$ cat src/rtl/slot_pkg.sv
// +--------------------------------------------------------------------------+
// | slot_pkg : shared symbol, state and result definitions for the reels      |
// | Revision : 1.0                                                            |
// +--------------------------------------------------------------------------+
`default_nettype none

package slot_pkg;

  localparam int SYM_W = 3;
  localparam logic [SYM_W-1:0] BLANK = 3'b111;

  typedef enum logic [1:0] {
    IDLE  = 2'd0,
    SPIN  = 2'd1,
    JUDGE = 2'd2,
    SHOW  = 2'd3
  } state_e;

  typedef enum logic [1:0] {
    LOSE    = 2'b00,
    PAIR    = 2'b01,
    TRIPLE  = 2'b10,
    JACKPOT = 2'b11
  } result_e;

  function automatic result_e judge(input logic [SYM_W-1:0] a,
                                    input logic [SYM_W-1:0] b,
                                    input logic [SYM_W-1:0] c,
                                    input logic [SYM_W-1:0] top);
    if (a == b && b == c) begin
      return (a == top) ? JACKPOT : TRIPLE;
    end else if (a == b || b == c || a == c) begin
      return PAIR;
    end
    return LOSE;
  endfunction

endpackage

`default_nettype wire

$ cat src/rtl/slot_reel.sv
// +--------------------------------------------------------------------------+
// | slot_reel : one reel - wrapping symbol counter with running flag          |
// | Revision  : 1.0                                                           |
// +--------------------------------------------------------------------------+
`default_nettype none

module slot_reel
  import slot_pkg::*;
#(
  parameter int NUM_SYMBOLS = 7
) (
  input  logic             clock,
  input  logic             resetN,
  input  logic             tick,
  input  logic             start,
  input  logic             stop,
  input  logic             force_stop,
  output logic [SYM_W-1:0] symbol,
  output logic             running
);

  localparam logic [SYM_W-1:0] c_top = SYM_W'(NUM_SYMBOLS - 1);

  logic [SYM_W-1:0] symbol_q, symbol_d;
  logic             running_q, running_d;

  // A stop (button or forced) beats a coincident tick: the reel freezes pre-tick.
  always_comb begin
    symbol_d  = symbol_q;
    running_d = running_q;
    if (start) begin
      running_d = 1'b1;
    end else if (running_q) begin
      if (stop || force_stop) begin
        running_d = 1'b0;
      end else if (tick) begin
        symbol_d = (symbol_q >= c_top) ? '0 : symbol_q + SYM_W'(1);
      end
    end
  end

  always_ff @(posedge clock) begin
    if (!resetN) begin
      symbol_q  <= '0;
      running_q <= 1'b0;
    end else begin
      symbol_q  <= symbol_d;
      running_q <= running_d;
    end
  end

  assign symbol  = (symbol_q == BLANK) ? '0 : symbol_q;
  assign running = running_q;

endmodule

`default_nettype wire

$ cat src/rtl/slot_reel_controller.sv
// +--------------------------------------------------------------------------+
// | slot_reel_controller : three-reel slot machine sequencer and judge        |
// | Optional forced stop after AUTOSTOP_TICKS ticks: define SLOT_AUTOSTOP_EN  |
// | Revision : 1.0                                                            |
// +--------------------------------------------------------------------------+
`default_nettype none

module slot_reel_controller
  import slot_pkg::*;
#(
  parameter int NUM_SYMBOLS    = 7,
  parameter int AUTOSTOP_TICKS = 200
) (
  input  logic             clock,
  input  logic             resetN,
  input  logic             reelTick,
  input  logic             startBtn,
  input  logic [2:0]       stopBtn,
  output logic [SYM_W-1:0] left,
  output logic [SYM_W-1:0] middle,
  output logic [SYM_W-1:0] right,
  output logic [2:0]       running,
  output logic [1:0]       result,
  output logic             resultValid,
  output logic             busy
);

  if (NUM_SYMBOLS < 2 || NUM_SYMBOLS > 7 || AUTOSTOP_TICKS < 1) begin : g_param_check
    $error("slot_reel_controller: illegal parameter value");
  end

  state_e     state_q, state_d;
  result_e    result_q, result_d;
  logic       valid_q, valid_d;
  logic       busy_q, busy_d;
  logic [3:0] btn_prev_q, btn_prev_d;
  logic [3:0] arm_q, arm_d;

  logic [3:0]       w_btn_now;
  logic [3:0]       w_btn_edge;
  logic             w_spin_start;
  logic [2:0]       w_stop;
  logic             w_force_stop;
  logic [SYM_W-1:0] w_sym [3];
  logic [2:0]       w_run;

  // arm_q blocks any button still held from reset until it has been seen low.
  assign w_btn_now    = {startBtn, stopBtn};
  assign w_btn_edge   = w_btn_now & ~btn_prev_q & arm_q;
  assign w_spin_start = w_btn_edge[3] && (state_q == IDLE || state_q == SHOW);
  assign w_stop       = w_btn_edge[2:0] & {3{state_q == SPIN}};
  assign btn_prev_d   = w_btn_now;
  assign arm_d        = arm_q | ~w_btn_now;

`ifdef SLOT_AUTOSTOP_EN
  localparam int c_cnt_w = $clog2(AUTOSTOP_TICKS + 1);

  logic [c_cnt_w-1:0] tick_cnt_q, tick_cnt_d;

  // The tick that would reach the limit stops the reels instead of advancing them.
  assign w_force_stop = (state_q == SPIN) && reelTick &&
                        (tick_cnt_q == c_cnt_w'(AUTOSTOP_TICKS - 1));

  always_comb begin
    tick_cnt_d = tick_cnt_q;
    if (w_spin_start) begin
      tick_cnt_d = '0;
    end else if (state_q == SPIN && reelTick &&
                 tick_cnt_q < c_cnt_w'(AUTOSTOP_TICKS)) begin
      tick_cnt_d = tick_cnt_q + c_cnt_w'(1);
    end
  end

  always_ff @(posedge clock) begin
    if (!resetN) begin
      tick_cnt_q <= '0;
    end else begin
      tick_cnt_q <= tick_cnt_d;
    end
  end
`else
  assign w_force_stop = 1'b0;
`endif

  for (genvar i = 0; i < 3; i++) begin : g_reel
    slot_reel #(
      .NUM_SYMBOLS (NUM_SYMBOLS)
    ) u_reel (
      .clock      (clock),
      .resetN     (resetN),
      .tick       (reelTick),
      .start      (w_spin_start),
      .stop       (w_stop[i]),
      .force_stop (w_force_stop),
      .symbol     (w_sym[i]),
      .running    (w_run[i])
    );
  end

  always_comb begin
    state_d  = state_q;
    result_d = result_q;
    case (state_q)
      IDLE, SHOW: begin
        if (w_spin_start) begin
          state_d  = SPIN;
          result_d = LOSE;
        end
      end
      SPIN: begin
        if (w_run == 3'b000) begin
          state_d = JUDGE;
        end
      end
      JUDGE: begin
        state_d  = SHOW;
        result_d = judge(w_sym[2], w_sym[1], w_sym[0], SYM_W'(NUM_SYMBOLS - 1));
      end
      default: state_d = IDLE;
    endcase
    valid_d = (state_d == SHOW);
    busy_d  = (state_d == SPIN) || (state_d == JUDGE);
  end

  always_ff @(posedge clock) begin
    if (!resetN) begin
      state_q    <= IDLE;
      result_q   <= LOSE;
      valid_q    <= 1'b0;
      busy_q     <= 1'b0;
      btn_prev_q <= '0;
      arm_q      <= '0;
    end else begin
      state_q    <= state_d;
      result_q   <= result_d;
      valid_q    <= valid_d;
      busy_q     <= busy_d;
      btn_prev_q <= btn_prev_d;
      arm_q      <= arm_d;
    end
  end

  assign left        = w_sym[2];
  assign middle      = w_sym[1];
  assign right       = w_sym[0];
  assign running     = w_run;
  assign result      = result_q;
  assign resultValid = valid_q;
  assign busy        = busy_q;

endmodule

`default_nettype wire
$ cat config.mk
export PLATFORM = asap7
export DESIGN_NAME = slot_reel_controller
export DESIGN_NICKNAME = d
export VERILOG_FILES = /design/src/rtl/slot_pkg.sv /design/src/rtl/slot_reel.sv /design/src/rtl/slot_reel_controller.sv
export SDC_FILE = /design/constraint.sdc
export NUM_CORES = 1
export LEC_CHECK = 0
export ABC_AREA = 1
export BUFFER_PORTS_ARGS = -buffer_cell BUFx2_ASAP7_75t_R
export CAP_MARGIN = 20
export CORE_MARGIN = 0.5
export CORE_UTILIZATION = 38
export CORNER = TC
export DETAILED_ROUTE_END_ITERATION = 6
export GPL_ROUTABILITY_DRIVEN = 0
export GPL_TIMING_DRIVEN = 0
export RECOVER_POWER = 100
export SLEW_MARGIN = 20
export SYNTH_ARGS = -nofsm -noshare
export SYNTH_HDL_FRONTEND = slang
export SYNTH_SLANG_ARGS = --single-unit
$ cat constraint.sdc
# times in ps, capacitances in fF
create_clock -name clock -period 280 [get_ports clock]
set_clock_uncertainty 20 [all_clocks]
set_input_delay 14 -clock clock [delete_from_list [all_inputs] [get_ports clock]]
set_output_delay 14 -clock clock [all_outputs]
set_load 2 [all_outputs]
Yosys cells after proc, flatten, opt, wreduce, memory -nomap -nowiden
Index checks and enable logic that the tools add are counted.

Input port bits: 7. Logic and storage cells: 83. Register bits: 26. Output and inout port bits: 16.

Bitwise gates (word level): 10. $add $sub $neg: 3. Eq/ne operators: 14. $lt $le $gt $ge: 3. Reduce and logical (&&, ||, !) cells: 14. Muxes and demuxes: 27.

Operators by type and width (number): 2-to-1 mux 3 bit (6); 2-to-1 mux 1 bit (13); equality test 3 bit (second input constant) (4); 2-to-1 mux 2 bit (6); AND reduction 4 bit (3); adder 3 x 1 -> 3 bit (second input constant) (3); equality test 3 bit (3); >= comparator 3 bit (second input constant) (3); bitwise AND 4 bit (2); equality test 2 bit (second input constant) (4); NOT 4 bit (2); case mux 2 bit (3 select lines) (1); equality test 2 x 1 -> 1 bit (second input constant) (2); logical OR 1 bit (4); NOT 1 bit (4); bitwise OR 4 bit (1); case mux 2 bit (2 select lines) (1); bitwise AND 3 bit (1); zero test 3 bit (1); logical AND 1 bit (2); zero test 2 bit (1); inequality test 2 x 1 -> 1 bit (second input constant) (1); AND reduction 2 bit (1); nonzero test 2 bit (1); OR reduction 2 bit (1).

Depth between registers and ports, before layout
Gate-level depths: netlist of run 1.

Depth after elaboration: 10. Gate-level depth with buffers: 9. Mapped depth without buffers: 8.

Hierarchy
A second synthesis of run 1 with hierarchy kept.

Cells, all modules: 178. Area, all modules: 23.080 µm².

Modules (own cells, without submodules): slot_reel (cells an instance 34, times used 3, area an instance 4.126 µm², seq. area each 1.166 µm²); slot_reel_controller (cells an instance 76, times used 1, area an instance 10.702 µm², seq. area each 4.082 µm²).

Least setup slack after synthesis of run 1
OpenSTA, ideal clock, no wires.

Kind: register to register. Start: register state_q[1]. End: register g_reel[1].u_reel.symbol_q[2]. Library setup time: 21.2 ps. Data required time: 238.8 ps. Path buffers: 0. Data arrival time: 229.6 ps. Setup slack: 9.2 ps. Stages on the path, launching flop included: 9. Period minus slack after synthesis: 270.8 ps. Cells stage by stage: DFFHQNx1 -> INVx3 -> NOR2x2 -> INVx3 -> AND3x4 -> NOR2x2 -> AND2x2 -> AO21x2 -> AOI21x1.

Longest elaborated chain between the ends: 5. Elaborated cells between the ends (all ways): 9. Classes of those cells: eq/ne: 2; bitwise: 3; reduce/logical: 4.

Ends and longest elaborated chain: start: declaration (line slot_reel_controller.sv:32) `state_e state_q, state_d;`; start signal: assignment (line slot_reel_controller.sv:134) `state_q <= state_d;`; equality test 2 bit / zero test 2 bit (equally long branches) (line slot_reel_controller.sv:50) `assign w_spin_start = w_btn_edge[3] && (state_q == IDLE || state_q == SHOW);`; logical OR 1 bit (line slot_reel_controller.sv:50); logical AND 1 bit (line slot_reel_controller.sv:50); NOT 1 bit (no source line); AND reduction 4 bit (no source line) *; end signal: assignment (line slot_reel.sv:47) `symbol_q <= symbol_d;`; end: declaration (line slot_reel.sv:24) `logic [SYM_W-1:0] symbol_q, symbol_d;`.

Mark *: on every way between the ends. The rest lies on a longest branch, timed or not. A chain may end at the register's enable or synchronous reset.

Worst setup path after layout of run 1
Ends and elaborated chain as after synthesis.

==> metrics.md, run 1 <==
| Metric | Value |
|---|---|
| Synth Flop Type | `DFFHQNx1` |
| Routed wl M4 | `about 12 um` |
| Die span in x | `8.51 um` |
| Critical Path RT | `301 ps` |
| Compound-gate portion of the synthesized area | `21.8%` |
| Area Overhead vs Synth | `32.7%` |
| Synth cell count leaders | `INVx1 (36), DFFHQNx1 (26), AOI21x1 (14), AO21x1 (13), OR3x1 (12)` |
| Fin. max-slew vios | `0` |
| Via Count | `roughly 1600` |
| Fill cells | `316` |
| Netlist cell types | `28` |
| Status | `completed` |
| Period utilisation layout | `between 90 and 100%` |
| Cell Count, Final, Fillers Out | `around 300` |
| Yosys top cell area share | `35.4%` |
| Final Core Density | `52.3%` |
| Final Hold Fails | `0` |
| Sink Count | `26` |
| Worst setup SP type | `flop` |
| Number of global-route vias before repair | `1483` |
| Clk pin slew, worst setup/hold paths | `about 47 ps` |
| Initial drt markers | `16` |
| FMAX | `about 3700 MHz` |
| Syn nets | `185` |
| DP Cell Count | `approximately 250` |
| Least-Margin Pin Slew | `between 60 and 70 ps` |
| XOR/XNOR Fraction of Synth Area | `under 10%` |
| Asr flop ratio synth | `0%` |
| Register area share after synthesis | `35.4%` |
| Adder-cell area share of the yosys netlist | `0%` |
| Slew margin rel. | `78.6%` |
| Final WL | `346 um` |
| TritonCTS buffer count | `3` |
| Global Route Usage Sum | `6.70%` |
| DRC | `0` |
| Syn_area_per_cell | `between 0.1 and 0.15 sq um` |
| CP Class | `flop to flop` |
| Setup TNS | `0 ps` |
| Pin count of the biggest net entering global routing | `16` |
| Antenna fix cells | `0` |
| Flop and latch count out of synthesis | `26` |
| First-pass GRT wire length | `599 um` |
| Antenna Nets Post-Route | `0` |
| Row cnt | `27` |
| Share of layout cells above drive strength 1 | `47.4%` |
| Crit Path Max Fanout | `6` |
| Die Footprint | `72.4 sq um` |
| Simple-Gate Fraction of Synth Area | `around 22%` |
| Max clock buf depth | `2` |
| Post-Syn Instances | `between 150 and 200` |
| Port-buffer cells | `22` |
| CTS Root Buffer Type | `BUFx2` |
| Hold Slack | `approximately 0.72 ps` |
| Total congestion overflow | `0` |
| Arrival @ worst endpoint | `290 ps` |
| Top cells by area, synth | `DFFHQNx1 (35%), AOI21x1 (7.6%), INVx1 (7.3%)` |
| Nets | `around 260` |
| RSZ-0062 raised after global routing | `false` |
| Tmin final | `270 ps` |
| HPWL Detailed | `252 um` |
| Static leakage | `between 20 and 30 nW` |
| Min-delay worst type | `input port to flop` |
| Pwr/cell area | `8200 nW/um^2` |
| Most common cell in the synthesized netlist | `INVx1` |
| Main combinational cell family by area after synthesis | `simple AND/OR/NAND/NOR gates` |
| M3 WL | `between 150 and 200 um` |
| Die Y | `8.51 um` |
| DRT Pass-1 Iters | `2` |
| Core Area | `around 54 sq um` |
| Maximum vdd drop | `0.00209 V` |
| Vias per cell | `approximately 5.2` |
| # IOs | `23` |
| Max Cap Violations | `0` |
| Clk Latency, worst-skew pair | `52 ps` |
| WL per Instance | `approximately 1.1 um` |
| Final setup violation count | `0` |
| Total power | `0.233 mW` |
| Initial Utilization | `slightly below 40%` |
| H-tree Lvls | `1` |
| Wire length on M2 | `138 um` |
| Post-synthesis cell area | `21.4 sq um` |
| Synthesis Warnings | `1` |
| Yosys top cell by area | `DFFHQNx1` |
| TritonCTS clock tree | `done` |
| Worst setup EP type | `flop` |
-- worst paths after layout --
path,startpoint,end,slack [ps],cells after the start
worst min-delay path,resetN,result[1]$_SDFFE_PN0P_,0.7,4
worst max-delay path,state_q[1]$_SDFF_PN0_,g_reel[1].u_reel.symbol_q[2]$_SDFFE_PN0P_,10,8
worst min register to register,result[0]$_SDFFE_PN0P_,result[0]$_SDFFE_PN0P_,48,3
worst max register to register,state_q[1]$_SDFF_PN0_,g_reel[1].u_reel.symbol_q[2]$_SDFFE_PN0P_,10,8
-- layer usage --
metal,global-route usage [%],vias up,share of wire [%]
M6,0,0,0
M5,2.18,0,3.8
M1,-,691,-
M3,14.2,46,52
M2,14.4,807,40
M4,1.49,24,3.5
M7,0,-,0
-- worst max-delay path, cell delays in order, from the launching register on --
cell,delay (ps)
DFFHQNx1,77
INVx3,17
NOR2x2,15
INVx3,9
AND3x4,31
NOR2x2,20
AND2x2,27
AO21x2,27
AOI21x1,13
-- kinds of logic (layout without fill, tap and decap cells) --
| group | Yosys count | after routing |
|---|---|---|
| XOR/XNOR | 11 | 11 |
| AND/OR/NAND/NOR | 47 | 47 |
| flip-flops | 26 | 26 |
| buffers and inverters | 50 | 119 |
| AO/OA/AOI/OAI | 44 | 44 |
-- per-stage QoR --
stage | instance area, sq um | setup WS (ps)
finish | 28.4 | 10.2
global route | 28.4 | 0.311
CTS | 27.7 | 1.91
detailed placement | 24.6 | -6.00
global placement | 24.6 | -6.06
floorplan | 21.4 | 9.18
-- state kept, by name, indices dropped and copies added, names as in the netlist --
name                    cells
g_reel.u_reel.symbol_q      9
arm_q                       4
btn_prev_q                  4
g_reel.u_reel.running       3
result                      2
state_q                     2
busy                        1
resultValid                 1
-- layout by cell type, fill, tap and decap left out, types with 2 or more instances in the layout --
cell / n
BUFx2: 59
INVx1: 33
DFFHQNx1: 26
BUFx3: 15
AOI21x1: 14
AO21x1: 13
OR3x1: 12
OAI21x1: 9
AND3x1: 8
INVx2: 7
AND2x2: 7
NAND2x1: 6
XOR2x2: 6
OA21x2: 5
NOR2x1: 4
XNOR2x2: 4
NOR2x2: 3
INVx3: 3
BUFx6f: 2
-- cell type report --
cell class,count,area [sq um],share of cell area (%)
multi-input cells,102,11.3,39.7
flip-flops and latches,26,7.58,26.7
repair buffers,65,4.94,17.4
inverters,42,2.00,7.03
well taps,54,1.57,5.54
plain buffers,8,0.744,2.62
clock buffers,3,0.219,0.769
clock inverters,1,0.0729,0.256
-- what timing repair did --
item,CTS,global route
setup buffers,12,7
resized for setup,1,4
pin swaps,0,4
setup endpoints to repair,10,9
hold endpoints to repair,22,0
hold buffers,24,0
-- where the power goes --
group | leakage (nW) | switching [mW] | internal [mW]
registers | 5.80 | 0.00419 | 0.118
clock network | 0.281 | 0.0355 | 0.0128
logic | 22.7 | 0.0307 | 0.0319
Power figures use the tool's default switching activity.
==> inputs of run 2 (changes only) <==
--- a/config.mk
+++ b/config.mk
@@ -18,4 +18,6 @@
 export SLEW_MARGIN = 20
 export SYNTH_ARGS = -nofsm -noshare
 export SYNTH_HDL_FRONTEND = slang
+export SYNTH_HIERARCHICAL = 1
+export SYNTH_MINIMUM_KEEP_SIZE = 0
 export SYNTH_SLANG_ARGS = --single-unit
==> metrics.md, run 2 <==
| Metric | Value |
|---|---|
| Status | `completed` |
| Crit Path Max Fanout | `3` |
| Row cnt | `28` |
| Design area | `30.8 sq um` |
| FMAX | `3610 MHz` |
| Asr flop ratio synth | `0%` |
| Worst stage delay on the critical path | `65 ps` |
| DRC | `0` |
| Fin. max-slew vios | `0` |
| Largest Register | `g_reel.u_reel/symbol_q` |
| Die Y | `8.79 um` |
| # IOs | `23` |
| Post-Syn Instances | `~180` |
| Netlist cell types | `25` |
| H-tree Lvls | `1` |
| Pin count of the biggest net entering global routing | `16` |
| DRT Pass-1 Iters | `2` |
| Syn_area_per_cell | `0.130 sq um` |
| Initial drt markers | `19` |
| Pwr/cell area | `7110 nW/um^2` |
| Global Route Usage Sum | `6.30%` |
| Number of global-route vias before repair | `about 1500` |
| Top flop regs | `g_reel.u_reel/symbol_q (9), arm_q (4), btn_prev_q (4)` |
| Area Overhead vs Synth | `33.4%` |
| Die span in x | `8.79 um` |
| Min-delay worst type | `input port to flop` |
| Final Core Density | `between 50% and 60%` |
| Worst setup SP type | `flop` |
| Synth cell count leaders | `AOI21x1 (26), DFFHQNx1 (26), NAND2x1 (21), INVx1 (16), INVx2 (12)` |
| CTS Root Buffer Type | `BUFx2` |
| Commonest non-fill, non-tap cell in the layout | `BUFx2` |
| Placed Instance Area | `26.4 sq um` |
| Arrival @ worst endpoint | `294 ps` |
| RSZ-0062 raised after global routing | `true` |
| Via Count | `1593` |
| Slew margin rel. | `70.0%` |
| Logic pwr share | `22.9%` |
| Sink Count | `26` |
| Nets | `between 200 and 300` |
| Crit path buf inv count | `2` |
| Antenna fix cells | `0` |
| Die Footprint | `77.3 sq um` |
| Antenna Nets Post-Route | `0` |
| Static leakage | `31.8 nW` |
| Share of layout cells above drive strength 1 | `52.2%` |
| Max clock buf depth | `2` |
| CP max-delay cell | `DFFHQNx1` |
| Worst-path cell chain | `BUFx4 -> NOR2x2 -> NOR2x2 -> XNOR2x2 -> AND3x4 -> INVx2 -> AOI21x1 -> NAND2x1 -> AOI21x1` |
| Final WL | `around 370 um` |
| Clk Latency, worst-skew pair | `between 50 and 60 ps` |
| Worst path top cell family by delay | `simple AND/OR/NAND/NOR gates` |
| CP Class | `flop to flop` |
| Synthesis Warnings | `35` |
| Total congestion overflow | `0` |
| TritonCTS clock tree | `done` |
| Reg power frac | `55.3%` |
| Hold Slack | `around 8 ps` |
| Critical Path RT | `297 ps` |
| Max Cap Violations | `0` |
| Worst setup EP type | `flop` |
| Top cells by area, synth | `DFFHQNx1 (33%), AOI21x1 (13%), NAND2x1 (8.0%)` |
| Clk pwr share | `21.8%` |
| Internal cell power | `0.151 mW` |
| WL per Instance | `1.19 um` |
| Clk pin slew, worst setup/hold paths | `46 ps` |
| First-pass GRT wire length | `approximately 630 um` |
| Synth Flop Type | `DFFHQNx1` |
| Fill cells | `~340` |
| Core Area | `58.4 sq um` |
| Yosys top cell area share | `32.8%` |
| Port-buffer cells | `22` |
| Tmin final | `between 200 and 300 ps` |
| Commonest cells after routing, fill and taps aside | `BUFx2 (50), AOI21x1 (26), DFFHQNx1 (26), NAND2x1 (21), BUFx3 (20)` |
| Yosys top cell by area | `DFFHQNx1` |
| Maximum vdd drop | `0.00210 V` |
| Post-synthesis cell area | `23.1 sq um` |
| Period utilisation layout | `98.9%` |
| Register area share after synthesis | `roughly a third` |
| Final setup violation count | `0` |
| Largest register FFs | `9` |
| Initial Utilization | `39.5%` |
| HPWL Detailed | `274 um` |
| NetSw | `0.0682 mW` |
| Vias per cell | `between 5 and 6` |
| TritonCTS buffer count | `3` |
| Least-Margin Pin Slew | `96.1 ps` |
| Final Hold Fails | `0` |
| Flop and latch count out of synthesis | `26` |
| Sw Ratio | `31.1%` |
==> run 2: logic make-up after synthesis <==
kind of cell	count (synthesis)	synth area share [%]
other	1	0.190
AND/OR/NAND/NOR	69	33.0
XOR/XNOR	9	6.25
buffers and inverters	34	8.28
flip-flops	26	32.8
AO/OA/AOI/OAI	39	19.4
==> run 2: routing by layer <==
layer / up-vias / GRT usage [%] / routed length [um]
M4: 13 / 1.99 / 16
M5: 0 / 1.40 / 7
M7: - / 0 / 0
M1: 702 / - / -
M6: 0 / 0 / 0
M3: 45 / 12.9 / 186
M2: 833 / 14.1 / 159
==> run 2: path summary, 6_finish.rpt <==
path                            slack, ps                                        end  depth (start not counted)                                       from
worst min register to register         48                     result[1]$_SDFFE_PN0P_                          3                     result[1]$_SDFFE_PN0P_
worst max register to register          3                     result[0]$_SDFFE_PN0P_                          9  g_reel[0].u_reel/symbol_q[1]$_SDFFE_PN0P_
worst max-delay path                    3                     result[0]$_SDFFE_PN0P_                          9  g_reel[0].u_reel/symbol_q[1]$_SDFFE_PN0P_
worst min-delay path                    8  g_reel[0].u_reel/symbol_q[2]$_SDFFE_PN0P_                          6                                   reelTick
==> run 2: area by class of cell <==
class                   count  area, sq um  area share, %
tie cells                   3        0.131          0.426
inverters                  34         1.90           6.16
clock inverters             1       0.0729          0.237
multi-input cells         117         13.8           44.9
clock buffers               3        0.219          0.710
repair buffers             69         5.42           17.6
well taps                  56         1.63           5.30
flip-flops and latches     26         7.58           24.6
==> run 2: power groups by stage <==
stage / sequential (mW) / combinational (mW) / clock, mW
3_5_place_dp: 0.126 / 0.0439 / 0
3_3_place_gp: 0.126 / 0.0439 / 0
4_1_cts: 0.121 / 0.0503 / 0.0490
6_report: 0.121 / 0.0501 / 0.0477
2_1_floorplan: 0.126 / 0.0354 / 0
5_1_grt: 0.121 / 0.0527 / 0.0521
==> run 2: worst min-delay path, delay by kind of cell <==
kind | cells | cell delay (ps)
AO/OA/AOI/OAI | 2 | 24
buffers and inverters | 3 | 48
AND/OR/NAND/NOR | 1 | 14
==> run 2: per-stage QoR <==
| stage | cells | power [mW] | worst slack, ps | setup TNS, ps |
|---|---|---|---|---|
| 6_report | 309 | 0.219 | 3.18 | 0 |
| 5_1_grt | 309 | 0.226 | -6.50 | -38.1 |
| 4_1_cts | 298 | 0.221 | 0.169 | 0 |
| 3_5_place_dp | 258 | 0.170 | -3.96 | -3.96 |
| 3_3_place_gp | 258 | 0.170 | -4.63 | -4.63 |
| 2_1_floorplan | 180 | 0.162 | 3.00 | 0 |
==> run 2: what timing repair did <==
item | 4_1_cts | 5_1_grt
setup buffers | 13 | 11
hold buffers | 23 | 0
pin swaps | 0 | 6
setup endpoints to repair | 1 | 1
hold endpoints to repair | 22 | 0
resized for setup | 5 | 1
==> inputs of run 3 (changes only) <==
--- a/config.mk
+++ b/config.mk
@@ -5,15 +5,15 @@
 export SDC_FILE = /design/constraint.sdc
 export NUM_CORES = 1
 export LEC_CHECK = 0
-export ABC_AREA = 1
 export BUFFER_PORTS_ARGS = -buffer_cell BUFx2_ASAP7_75t_R
 export CAP_MARGIN = 20
 export CORE_MARGIN = 0.5
-export CORE_UTILIZATION = 38
+export CORE_UTILIZATION = 57
 export CORNER = TC
 export DETAILED_ROUTE_END_ITERATION = 6
 export GPL_ROUTABILITY_DRIVEN = 0
 export GPL_TIMING_DRIVEN = 0
+export PLACE_DENSITY = 0.85
 export RECOVER_POWER = 100
 export SLEW_MARGIN = 20
 export SYNTH_ARGS = -nofsm -noshare
==> metrics.md, run 3 <==
| Metric | Value |
|---|---|
| Fill cells | `159` |
| Die Footprint | `between 40 and 50 sq um` |
| Syn_area_per_cell | `~0.12 sq um` |
| Synth cell count leaders | `INVx1 (32), DFFHQNx1 (26), AND2x2 (13), OR3x1 (13), OA21x2 (12)` |
| Yosys top cell area share | `37.2%` |
| Synth Flop Type | `DFFHQNx1` |
| Via Count | `about 1700` |
| Initial Utilization | `between 60% and 70%` |
| Clk Latency, worst-skew pair | `53 ps` |
| Register area share after synthesis | `around 37%` |
| Global Route Usage Sum | `10.3%` |
| Least-Margin Pin Slew | `between 70 and 80 ps` |
| Synthesis Warnings | `35` |
| Commonest cells after routing, fill and taps aside | `BUFx2 (47), INVx1 (31), DFFHQNx1 (26), AND2x2 (13), OR3x1 (13)` |
| Period utilisation layout | `101%` |
| Design area | `26.4 sq um` |
| Clk pin slew, worst setup/hold paths | `48 ps` |
| Die span in x | `approximately 7.0 um` |
| Busiest metal layer after global routing | `M3` |
| Hold Crit Endpoint | `g_reel[1].u_reel/symbol_q[1]$_SDFFE_PN0P_` |
| # IOs | `23` |
| Port-buffer cells | `22` |
| Total congestion overflow | `0` |
| M4 usage | `3.61%` |
| RR Startpoint | `g_reel[1].u_reel/symbol_q[0]$_SDFFE_PN0P_` |
| Vias per cell | `6.13` |
| Grt M2 use | `21.3%` |
| R2r endpoint | `result[0]$_SDFFE_PN0P_` |
| Core Area | `around 33 sq um` |
| DP Cell Count | `235` |
| Worst setup SP type | `flop` |
| Placed Instance Area | `between 20 and 25 sq um` |
| Flop and latch count out of synthesis | `26` |
| Top flop regs | `g_reel.u_reel/symbol_q (9), arm_q (4), btn_prev_q (4)` |
| Largest register FFs | `9` |
| HPWL Detailed | `272 um` |
| R2R depth | `6` |
| Final WL | `398 um` |
| TritonCTS buffer count | `3` |
| Global-route M3 utilization | `23.2%` |
| TritonCTS clock tree | `done` |
| FMAX | `3550 MHz` |
| Min-delay worst type | `input port to flop` |
| Hold Startpoint | `resetN` |
| Row cnt | `21` |
| Hold path depth | `3` |
| R2R Setup Slk | `-2 ps` |
| Cell Count, Final, Fillers Out | `271` |
| RSZ-0062 raised after global routing | `true` |
| Netlist cell types | `23` |
| Crit Path Max Fanout | `5` |
| Failing checks | `setup timing` |
| Max Cap Violations | `0` |
| Critical Path RT | `about 310 ps` |
| Number of global-route vias before repair | `1600` |
| PnR worst setup slack | `-1.88 ps` |
| Final Core Density | `79.0%` |
| Share of layout cells above drive strength 1 | `42.8%` |
| Most common cell in the synthesized netlist | `INVx1` |
| Nets | `between 200 and 250` |
| CTS Root Buffer Type | `BUFx2` |
| Worst setup EP type | `flop` |
| Post-Syn Instances | `about 170` |
| Status | `finished, violations left` |
| DRC | `0` |
| Yosys top cell by area | `DFFHQNx1` |
| Pin count of the biggest net entering global routing | `21` |
| CP Class | `flop to flop` |
| Static leakage | `~25 nW` |
| Post-synthesis cell area | `20.4 sq um` |
| Asr flop ratio synth | `0%` |
| Initial drt markers | `4` |
| Final setup violation count | `1` |
| DRT Pass-1 Iters | `2` |
| Commonest non-fill, non-tap cell in the layout | `BUFx2` |
| Antenna Nets Post-Route | `0` |
| Arrival @ worst endpoint | `316 ps` |
| Max clock buf depth | `2` |
| Slew margin rel. | `77.0%` |
| Die Y | `6.98 um` |
| Maximum vdd drop | `0.00884 V` |
| WL per Instance | `1.47 um` |
| First-pass GRT wire length | `between 600 and 700 um` |
| Fin. max-slew vios | `0` |
| Pwr/cell area | `8200 nW/um^2` |
| Sink Count | `26` |
| Final Hold Fails | `0` |
| Area Overhead vs Synth | `29.6%` |
| H-tree Lvls | `1` |
| Top cells by area, synth | `DFFHQNx1 (37%), INVx1 (6.9%), XOR2x2 (6.3%)` |
| Setup TNS | `-1.88 ps` |
| Tmin final | `~280 ps` |
| Largest Register | `g_reel.u_reel/symbol_q` |
| Antenna fix cells | `0` |
[run 3: how the worst max path moves through the flow]
stage	from	endpoint	slack, ps
global route	g_reel[1].u_reel/symbol_q[0]$_SDFFE_PN0P_	result[0]$_SDFFE_PN0P_	-8
floorplan	state_q[0]$_SDFF_PN0_	g_reel[0].u_reel/symbol_q[1]$_SDFFE_PN0P_	3
finish	g_reel[1].u_reel/symbol_q[0]$_SDFFE_PN0P_	result[0]$_SDFFE_PN0P_	-2
detailed placement	state_q[0]$_SDFF_PN0_	g_reel[2].u_reel/symbol_q[1]$_SDFFE_PN0P_	-20
global placement	state_q[0]$_SDFF_PN0_	g_reel[1].u_reel/symbol_q[1]$_SDFFE_PN0P_	-15
CTS	g_reel[1].u_reel/symbol_q[0]$_SDFFE_PN0P_	result[0]$_SDFFE_PN0P_	-1
[run 3: what timing repair did]
item,CTS,global route
pin swaps,4,1
setup buffers,7,4
setup endpoints to repair,12,8
resized for setup,2,1
hold endpoints to repair,23,1
hold buffers,20,1
[run 3: kinds of logic after synthesis]
| group | synth area share, % |
|---|---|
| and+or+nand+nor | 29.9 |
| AOI/OAI and AO/OA | 18.2 |
| buffers and inverters | 7.23 |
| DFF | 37.2 |
| xor gates and xnor gates | 7.16 |
| other | 0.215 |
[run 3: power breakdown]
| part | internal [mW] | switching [mW] |
|---|---|---|
| registers | 0.117 | 0.00409 |
| clock network | 0.0127 | 0.0355 |
| logic | 0.0230 | 0.0243 |
| total | 0.152 | 0.0638 |
[run 3: cell type report]
type | instances | area (sq um) | share of cell area (%)
Clock buffer | 3 | 0.219 | 0.829
Buffer | 1 | 0.0729 | 0.276
Multi-Input combinational cell | 106 | 11.4 | 43.3
Clock inverter | 1 | 0.0729 | 0.276
Timing Repair Buffer | 54 | 4.10 | 15.5
Tie cell | 6 | 0.262 | 0.995
Sequential cell | 26 | 7.58 | 28.7
Inverter | 32 | 1.41 | 5.36
Tap cell | 42 | 1.22 | 4.64
[run 3: per-layer routing]
layer  vias up  wire length [um]
M1         692                 -
M2         847               144
M3         104               205
M4          19                40
M5           0                 7
M6           0                 0
M7           -                 0
[run 3: through the flow]
| step | power (mW) | hold slack [ps] | worst slack, ps |
|---|---|---|---|
| floorplan | 0.154 | -9.00 | 2.53 |
| global placement | 0.162 | 10.3 | -15.4 |
| detailed placement | 0.163 | 11.4 | -20.2 |
| CTS | 0.214 | 0.413 | -1.33 |
| global route | 0.221 | 3.40 | -8.38 |
| finish | 0.216 | 1.74 | -1.88 |
[run 3: critical path: stages, from the launching register on]
cell and delay (ps):
DFFHQNx1 79, NOR2x1 24, NOR2x1 23, XOR2x2 31, OR3x1 37, OR3x1 31, AO33x2 37
